[src/rtl/mem_pkg.sv]
`default_nettype none
// +----------------------------------------------------------------------------+
// | Package     : mem_pkg                                                      |
// | Description : Shared widths, depth and the buffered-store entry type used  |
// |               by write_buffer and its storage sub-module wbuf_fifo.        |
// | Revision    : 1.0 - initial release                                        |
// +----------------------------------------------------------------------------+
package mem_pkg;

  // Address and data width of the processor/memory byte interface.
  localparam int MEM_WIDTH = 8;

  // Number of stores the buffer can hold (power of two, >= 2).
  localparam int MEM_DEPTH = 4;

  // One buffered store: byte address and the byte to be written there.
  typedef struct packed {
    logic [MEM_WIDTH-1:0] adr;
    logic [MEM_WIDTH-1:0] data;
  } entry_t;

endpackage : mem_pkg
`default_nettype wire

[src/rtl/wbuf_fifo.sv]
`default_nettype none
// +----------------------------------------------------------------------------+
// | Module      : wbuf_fifo                                                    |
// | Description : Circular store queue for the write buffer. Holds up to DEPTH |
// |               entries, tracked by head/tail pointers and an occupancy     |
// |               count. Push and pop may happen in the same cycle.           |
// | Ports       : clk_i        - clock, rising edge                            |
// |               rst_ni       - asynchronous active-low reset                 |
// |               push_i       - write push_entry_i at tail (caller ensures   |
// |                              the queue is not full)                        |
// |               pop_i        - retire the head entry (caller ensures the    |
// |                              queue is not empty)                           |
// |               push_entry_i - entry to enqueue                              |
// |               entries_o    - raw storage, for forwarding lookups           |
// |               head_o       - index of the oldest entry                     |
// |               count_o      - number of valid entries, 0..DEPTH             |
// | Revision    : 1.0 - initial release                                        |
// +----------------------------------------------------------------------------+
module wbuf_fifo
  import mem_pkg::*;
#(
  parameter  int DEPTH = MEM_DEPTH,
  localparam int PW    = $clog2(DEPTH),
  localparam int CW    = $clog2(DEPTH + 1)
) (
  input  logic          clk_i,
  input  logic          rst_ni,
  input  logic          push_i,
  input  logic          pop_i,
  input  entry_t        push_entry_i,
  output entry_t        entries_o [DEPTH],
  output logic [PW-1:0] head_o,
  output logic [CW-1:0] count_o
);

  entry_t        mem_q [DEPTH];
  logic [PW-1:0] head_q, head_d;
  logic [PW-1:0] tail_q, tail_d;
  logic [CW-1:0] count_q, count_d;

  // DEPTH is a power of two, so pointer overflow is the modulo-DEPTH wrap.
  always_comb begin
    head_d  = head_q;
    tail_d  = tail_q;
    count_d = count_q;
    if (push_i) tail_d = tail_q + PW'(1);
    if (pop_i)  head_d = head_q + PW'(1);
    case ({push_i, pop_i})
      2'b10:   count_d = count_q + CW'(1);
      2'b01:   count_d = count_q - CW'(1);
      default: count_d = count_q;
    endcase
  end

  always_ff @(posedge clk_i or negedge rst_ni) begin
    if (!rst_ni) begin
      head_q  <= '0;
      tail_q  <= '0;
      count_q <= '0;
    end else begin
      head_q  <= head_d;
      tail_q  <= tail_d;
      count_q <= count_d;
    end
  end

  // Payload storage carries no reset; validity comes from count/head alone.
  always_ff @(posedge clk_i) begin
    if (push_i) mem_q[tail_q] <= push_entry_i;
  end

  assign entries_o = mem_q;
  assign head_o    = head_q;
  assign count_o   = count_q;

endmodule : wbuf_fifo
`default_nettype wire

[src/rtl/write_buffer.sv]
`default_nettype none
// +----------------------------------------------------------------------------+
// | Module      : write_buffer                                                 |
// | Description : Posted-store buffer between a processor and a byte memory.  |
// |               Stores are queued and drained in order whenever no load is  |
// |               in progress; loads take the memory port and are forwarded   |
// |               from the youngest matching buffered store when one exists.  |
// | Ports       : clk, reset (async, active low)                               |
// |               cpu_memread/cpu_memwrite/cpu_adr/cpu_writedata - CPU request |
// |               cpu_memdata - load data, cpu_stall - store refused (full)    |
// |               mem_memwrite/mem_adr/mem_writedata - memory request          |
// |               mem_memdata - combinational memory read data                 |
// |               empty - no stores pending                                    |
// | Revision    : 1.0 - initial release                                        |
// +----------------------------------------------------------------------------+
module write_buffer
  import mem_pkg::*;
#(
  parameter int WIDTH = MEM_WIDTH,  // entry_t fields are sized by MEM_WIDTH
  parameter int DEPTH = MEM_DEPTH
) (
  input  logic             clk,
  input  logic             reset,
  input  logic             cpu_memread,
  input  logic             cpu_memwrite,
  input  logic [WIDTH-1:0] cpu_adr,
  input  logic [WIDTH-1:0] cpu_writedata,
  output logic [WIDTH-1:0] cpu_memdata,
  output logic             cpu_stall,
  output logic             mem_memwrite,
  output logic [WIDTH-1:0] mem_adr,
  output logic [WIDTH-1:0] mem_writedata,
  input  logic [WIDTH-1:0] mem_memdata,
  output logic             empty
);

  localparam int PW = $clog2(DEPTH);
  localparam int CW = $clog2(DEPTH + 1);

  entry_t        entries [DEPTH];
  entry_t        push_entry;
  logic [PW-1:0] head;
  logic [CW-1:0] count;
  logic          full;
  logic          push;
  logic          pop;
  logic          fwd_hit;
  logic [WIDTH-1:0] fwd_data;
  logic [PW-1:0] idx;

  assign full  = (count == CW'(DEPTH));
  assign empty = (count == '0);

  // A full buffer refuses the store even if the head drains this same cycle.
  assign cpu_stall = cpu_memwrite && full;
  assign push      = cpu_memwrite && !full;

  // Any asserted cpu_memread holds the memory port, including a read that
  // arrives together with a store (that pair is handled as a store only).
  assign pop          = !empty && !cpu_memread;
  assign mem_memwrite = pop;

  assign push_entry = '{adr: cpu_adr, data: cpu_writedata};

  wbuf_fifo #(
    .DEPTH (DEPTH)
  ) u_fifo (
    .clk_i        (clk),
    .rst_ni       (reset),
    .push_i       (push),
    .pop_i        (pop),
    .push_entry_i (push_entry),
    .entries_o    (entries),
    .head_o       (head),
    .count_o      (count)
  );

  assign mem_adr       = pop ? entries[head].adr : cpu_adr;
  assign mem_writedata = entries[head].data;

  // Walk valid entries oldest to youngest; later matches overwrite earlier
  // ones so the youngest store to the address wins.
  always_comb begin
    fwd_hit  = 1'b0;
    fwd_data = '0;
    idx      = '0;
    for (int k = 0; k < DEPTH; k++) begin
      idx = head + PW'(k);
      if ((CW'(k) < count) && (entries[idx].adr == cpu_adr)) begin
        fwd_hit  = 1'b1;
        fwd_data = entries[idx].data;
      end
    end
  end

  assign cpu_memdata = fwd_hit ? fwd_data : mem_memdata;

endmodule : write_buffer
`default_nettype wire

[config.mk]
export PLATFORM = ihp-sg13g2
export DESIGN_NAME = write_buffer
export DESIGN_NICKNAME = d
export VERILOG_FILES = /design/src/rtl/mem_pkg.sv /design/src/rtl/wbuf_fifo.sv /design/src/rtl/write_buffer.sv
export SDC_FILE = /design/constraint.sdc
export NUM_CORES = 1
export LEC_CHECK = 0
export BUFFER_PORTS_ARGS = -buffer_cell sg13g2_buf_2
export CAP_MARGIN = 10
export CORE_MARGIN = 20
export CORE_UTILIZATION = 50
export CTS_CLUSTER_DIAMETER = 40
export DETAILED_ROUTE_END_ITERATION = 12
export HOLD_SLACK_MARGIN = 0.12
export PLACE_DENSITY = 0.78
export SYNTH_ARGS = -nofsm -noshare
export SYNTH_HDL_FRONTEND = slang
export SYNTH_HIERARCHICAL = 1
export SYNTH_SLANG_ARGS = --single-unit
[constraint.sdc]
create_clock -name clk -period 1.6 [get_ports clk]
set_input_delay 0 -clock clk [delete_from_list [all_inputs] [get_ports clk]]
set_output_delay 0 -clock clk [all_outputs]
set_load 0.005 [all_outputs]
# Word level (Yosys, flattened, before mapping)
# Cells that the tools add are included.
[op_classes]
n_lt_le_gt_ge = 10
n_eq_ne = 7
n_mux = 26
n_reduce_logical = 13
addsub = 6
bitwise = 5
[op_table]
columns = ["operator", "n"]
rows = [
  ["$mux 16", 9],
  ["$bmux 16 s2", 4],
  ["$bwmux 64", 1],
  ["$mux 8", 6],
  ["$demux 16 s2", 1],
  ["$eq 8x8->1", 4],
  ["$ge 3x3->1 const B", 5],
  ["$not 2->3", 5],
  ["$logic_and 1x1->1", 8],
  ["$lt 1x3->1 const A", 2],
  ["$lt 2x3->1 const A", 2],
  ["$pmux 3 s2", 1],
  ["$add 2x1->2 const B", 2],
  ["$add 2x2->2 const B", 2],
  ["$mux 1", 4],
  ["$add 3x1->3 const B", 1],
  ["$eq 3x3->1 const B", 1],
  ["$logic_not 1->1", 3],
  ["$logic_not 3->1", 1],
  ["$lt 3x1->1 const B", 1],
  ["$sub 3x1->3 const B", 1],
  ["$eq 2x1->1 const B", 1],
  ["$eq 2x2->1 const B", 1],
  ["$reduce_bool 2->1", 1],
]
[word_totals]
out_inout_bits = 27
input_bits = 28
elab_cells = 78
ff_bits = 71

# Depth between registers and ports, before layout
[logic_depth]
ltp_word = 11
depth_mapped = 11
mapped_depth_nobuf = 7

# Modules after synthesis
# Netlist, hierarchy kept.
[modules_own_cells]
columns = ["mod", "cells_per_inst", "seq_area_each_um2", "area_each_um2", "instances"]
rows = [
  ["wbuf_fifo", 163, 3478.2, 4987.7, 1],
  ["write_buffer", 326, 0.0, 4737.4, 1],
]

# Least setup slack after synthesis
# No wires, ideal clock.
[synth_path]
path_type = "reg-to-output"
start = "register u_fifo.head_q[0] (netlist: u_fifo/head_o[0])"
end = "output port cpu_memdata[0]"
slack_ps = 105
required_ps = 1600
path_buffers = 3
stages_incl_launch_ff = 11
t_arrival_ps = 1495
path_cell_list = "dfrbpq_1 buf_16 buf_16 mux4_1 xor2_1 nor4_2 nand4_1 and2_1 buf_4 nand4_1 nand3_1"
[synth_via]
elab_chain_cells = 11
word_cells_on_any_way = 36
cone_classes = "add/sub (3); eq/ne (4); mux (21); bitwise (4); reduce/logical (4)"
[synth_lines]
columns = ["element", "line_no", "source"]
rows = [
  ["start, declared", "wbuf_fifo.sv:37", "logic [PW-1:0] head_q, head_d;"],
  ["start signal, assigned", "wbuf_fifo.sv:57", "head_q <= '0;"],
  ["start signal, assigned", "wbuf_fifo.sv:61", "head_q <= head_d;"],
  ["$add 2x1->2 or $not 2->3 (tied branches)", "write_buffer.sv:88, write_buffer.sv:89, write_buffer.sv:91", ""],
  ["$not 2->3 (not written as such) or $bmux 16 s2 (tied branches)", "write_buffer.sv:89, write_buffer.sv:91", ""],
  ["$bmux 16 s2 or $mux 16 (tied branches)", "write_buffer.sv:89, write_buffer.sv:91", ""],
  ["$mux 16 (not written as such)", "write_buffer.sv:91", "fwd_data = entries[idx].data;"],
  ["$mux 16 (not written as such) or $eq 8x8->1 (tied branches)", "write_buffer.sv:91, write_buffer.sv:89", ""],
  ["$eq 8x8->1 or $logic_and 1x1->1 (tied branches)", "write_buffer.sv:89", "if ((CW'(k) < count) && (entries[idx].adr == cpu_adr)) begin"],
  ["$logic_and 1x1->1 (tied with other cells)", "write_buffer.sv:89", ""],
  ["$mux 8 or $mux 1 (tied branches) (3 in series)", "write_buffer.sv:89", ""],
  ["$mux 8 (*)", "write_buffer.sv:96", "assign cpu_memdata = fwd_hit ? fwd_data : mem_memdata;"],
  ["end, declared", "write_buffer.sv:28", "output logic [WIDTH-1:0] cpu_memdata,"],
]
# Every way passes the cells marked *; elsewhere a longest branch is shown, timed or not. The select of a mux whose other input is x is not followed.

# Worst setup path in the final report
[layout_path]
start = "register u_fifo.head_q[0] (netlist: u_fifo/head_o[0])"
end = "output port cpu_memdata[4]"
# The elaborated chain is that of the path after synthesis.

==> results by group <==
Detailed routing
  • Vias per Instance: roughly 6.3
  • Initial DRC Count: 190
  • Vias: 4446
  • Residual DRC count: 0
  • Post-route ant nets: 0
  • Pre-antenna DRT Iters: 4
  • Final wirelength: around 20000 um
  • Routed length per instance: ~28 um

Finish
  • Non-filler instance count after layout: 705
  • Design Area, Final: around 12000 um^2
  • Share of cells above drive strength 1: 0.189
  • Synthesis-to-finish area growth: 26.2%
  • Filler instances: roughly 890
  • ANT cells: 0
  • Final net count: 726
  • Post-layout util: 0.648

STA
  • Minimum clock period after layout: about 1.8 ns
  • Setup violations, final: 8
  • Hold slack: between 0.1 and 0.15 ns
  • Final slew viol count: 0
  • Worst slew pin tran: 0.248 ns
  • Max frequency: ~0.54 GHz
  • Pins over their fanout limit: 1
  • Post-Route Skew: 0.00480 ns
  • Relative slew slack: 0.901
  • Post-layout worst setup margin: -0.239 ns
  • Final hold viol count: 0
  • Final period utilization: 1.15
  • RSZ-0062 raised after global routing: yes

Clock network
  • Num CTS Buffers: 17
  • Htree depth: 4
  • Clock transition at the registers of the reported paths: 0.03 ns
  • Clk sinks: 71
  • Clk Tree Root Cell: buf_8
  • Worst-skew pair later-pin latency: 0.30 ns
  • Clock Path Buffers: 2
  • TritonCTS clock tree: built

Floorplan
  • Well Taps: 0
  • Die Y: roughly 180 um
  • Chip Width: between 150 and 200 um
  • # rows: 36
  • Die Footprint: between 30000 and 40000 um^2
  • Initial Util: 0.513
  • Core ar.: around 19000 um^2
  • Io pins: 55

Global routing
  • Grt total ovfl: 0
  • Antenna violations before repair: 0
  • First-pass GRT wire length: slightly above 30000 um
  • Total Routing Usage GR: 0.0833
  • Largest net degree at the start of global routing: 17
  • Number of global-route vias before repair: ~4500

Power
  • Power per cell area: 1040 nW/um^2
  • Leak: around 520 nW
  • Sequential share of power: 0.337
  • VDD IR max: roughly 9.2 mV
  • Comb pwr share: 0.495
  • Switching share of power: 0.309
  • Internal power: 8.85 mW
  • Total Power: around 13 mW
  • Switching power of the nets: roughly 4.0 mW
  • Clock share of power: 0.168

Placed design
  • Placed Area: approximately 11000 um^2
  • Placed cell count: ~650
  • RD Place Congestion: 0.481
  • PortBufs: 54
  • Hpwl dp: 15100 um

Yosys
  • Synth top area share: 0.358
  • Yosys top cell by area: dfrbpq_1
  • Cell variety after synth: 36
  • Syn Inst Count: about 490
  • Warnings from Yosys: 4
  • Synthesized area: just under 10000 um^2
  • #FFs+latches synth: between 70 and 80
  • Sequential share of the synthesized area: 0.358
  • Syn_area_per_cell: around 20 um^2
  • Count leader, synth: mux2_1
  • Post-synth top cells: mux2_1, dfrbpq_1, nand2_1, mux4_1, nand4_1
  • Synth area leaders: dfrbpq_1, mux2_1, mux4_1
  • Main flop type after synthesis: dfrbpq_1

Critical path
  • Critical Path Source Type: register
  • WP data arrival: around 1.8 ns
  • Crit end category: output port
  • CP Class: register to output port
  • Crit Path Max Fanout: 7
  • Critical path required time: about 1.6 ns

Run
  • Max cap viols: 0

Worst hold path
  • Worst Hold Class: primary input to register

Run status
  • Run status: complete, but fails checks
  • Violated checks: max-fanout violations, negative setup slack
[routing by layer]
metal | up-vias | GRT usage | share of wire | routed length (um)
Metal1 | 2256 | - | - | -
Metal2 | 2100 | 0.222 | 0.56 | 10900
Metal3 | 90 | 0.122 | 0.42 | 8140
Metal4 | 0 | 0.000711 | 0.022 | 432
Metal5 | - | 0 | 0 | 0
[final cells by class]
cell class	count	area [um^2]	share of cell area
multi-input cells	374	5690	0.464
flip-flops and latches	71	3480	0.284
repair buffers	164	1790	0.146
clock buffers	17	749	0.0611
tie cells	64	464	0.0379
clock inverters	9	49.0	0.00399
inverters	6	41.7	0.00340
[per-stage QoR]
| step | setup TNS, ns | setup slack, ns |
|---|---|---|
| after floorplan | 0 | 0.105 |
| after global placement | -0.157 | -0.0375 |
| after detailed placement | -0.460 | -0.0832 |
| after CTS | -1.94 | -0.253 |
| after global routing | -2.54 | -0.339 |
| final | -1.76 | -0.239 |
[sequential cells by signal, indices dropped and copies added (netlist names)]
signal,count
u_fifo/count_o,3
u_fifo/entries_o,64
u_fifo/head_o,2
u_fifo/tail_q,2
[logic make-up (layout without fill, tap and decap cells)]
kind of cell,after synthesis,count (layout),share of synthesized area
flops,71,71,0.358
other cells,1,64,0.000746
xor+xnor,41,41,0.0612
simple gates,131,131,0.125
mux,155,155,0.350
buf+inv,43,196,0.0612
compound gates,47,47,0.0444
[final timing paths]
path	slack (ns)	start	end	depth (start not counted)
setup / recovery	-0.24	u_fifo/head_o[0]	cpu_memdata[4]	11
hold / removal	0.13	cpu_memread	u_fifo/count_o[0]	5
setup reg to reg	0.19	u_fifo/count_o[0]	u_fifo/entries_o[29]	6
hold reg to reg	0.32	u_fifo/tail_q[0]	u_fifo/tail_q[0]	1
max in group asynchronous	1.25	reset	u_fifo/head_o[0]	2
min in group asynchronous	0.33	reset	u_fifo/count_o[2]	2
[what timing repair did]
action	CTS	global route
endpoints found under the setup margin	8	14
pin swaps	22	30
hold endpoints to repair	73	0
setup buffers	7	7
hold buffers	18	0
resized for setup	23	13
[critical path, cell delays in order (launching register included)]
cell	delay, ns
dfrbpq_2	0.20
buf_8	0.10
buf_16	0.08
mux4_1	0.22
xor2_1	0.11
nor3_2	0.12
and4_1	0.23
buf_2	0.11
a21oi_2	0.05
o21ai_1	0.11
nand3_1	0.10
buf_2	0.11
[cells in the final DEF, fill, tap and decap left out, types with 2 or more instances in the layout]
cell / instances
a21oi_1: 12
a21oi_2: 6
buf_1: 58
buf_16: 19
buf_2: 69
buf_4: 7
buf_8: 10
dfrbpq_1: 69
dfrbpq_2: 2
dlygate4sd3_1: 18
inv_1: 12
inv_2: 2
mux2_1: 120
mux2_2: 6
mux4_1: 29
nand2_1: 40
nand2b_1: 9
nand3_1: 20
nand4_1: 28
nor2_1: 6
nor2_2: 4
nor2b_1: 10
nor3_2: 3
nor4_2: 2
o21ai_1: 27
tiehi: 64
xnor2_1: 24
xor2_1: 17
[power by group through the flow]
stage	clock network (mW)	registers, mW	logic, mW
finish	2.15	4.32	6.34
global route	2.26	4.41	6.78
CTS	2.19	4.31	6.19
detailed placement	0	4.32	5.91
global placement	0	4.26	5.74
floorplan	0	4.07	4.73
Note: power is estimated with default switching activity, not from simulation.
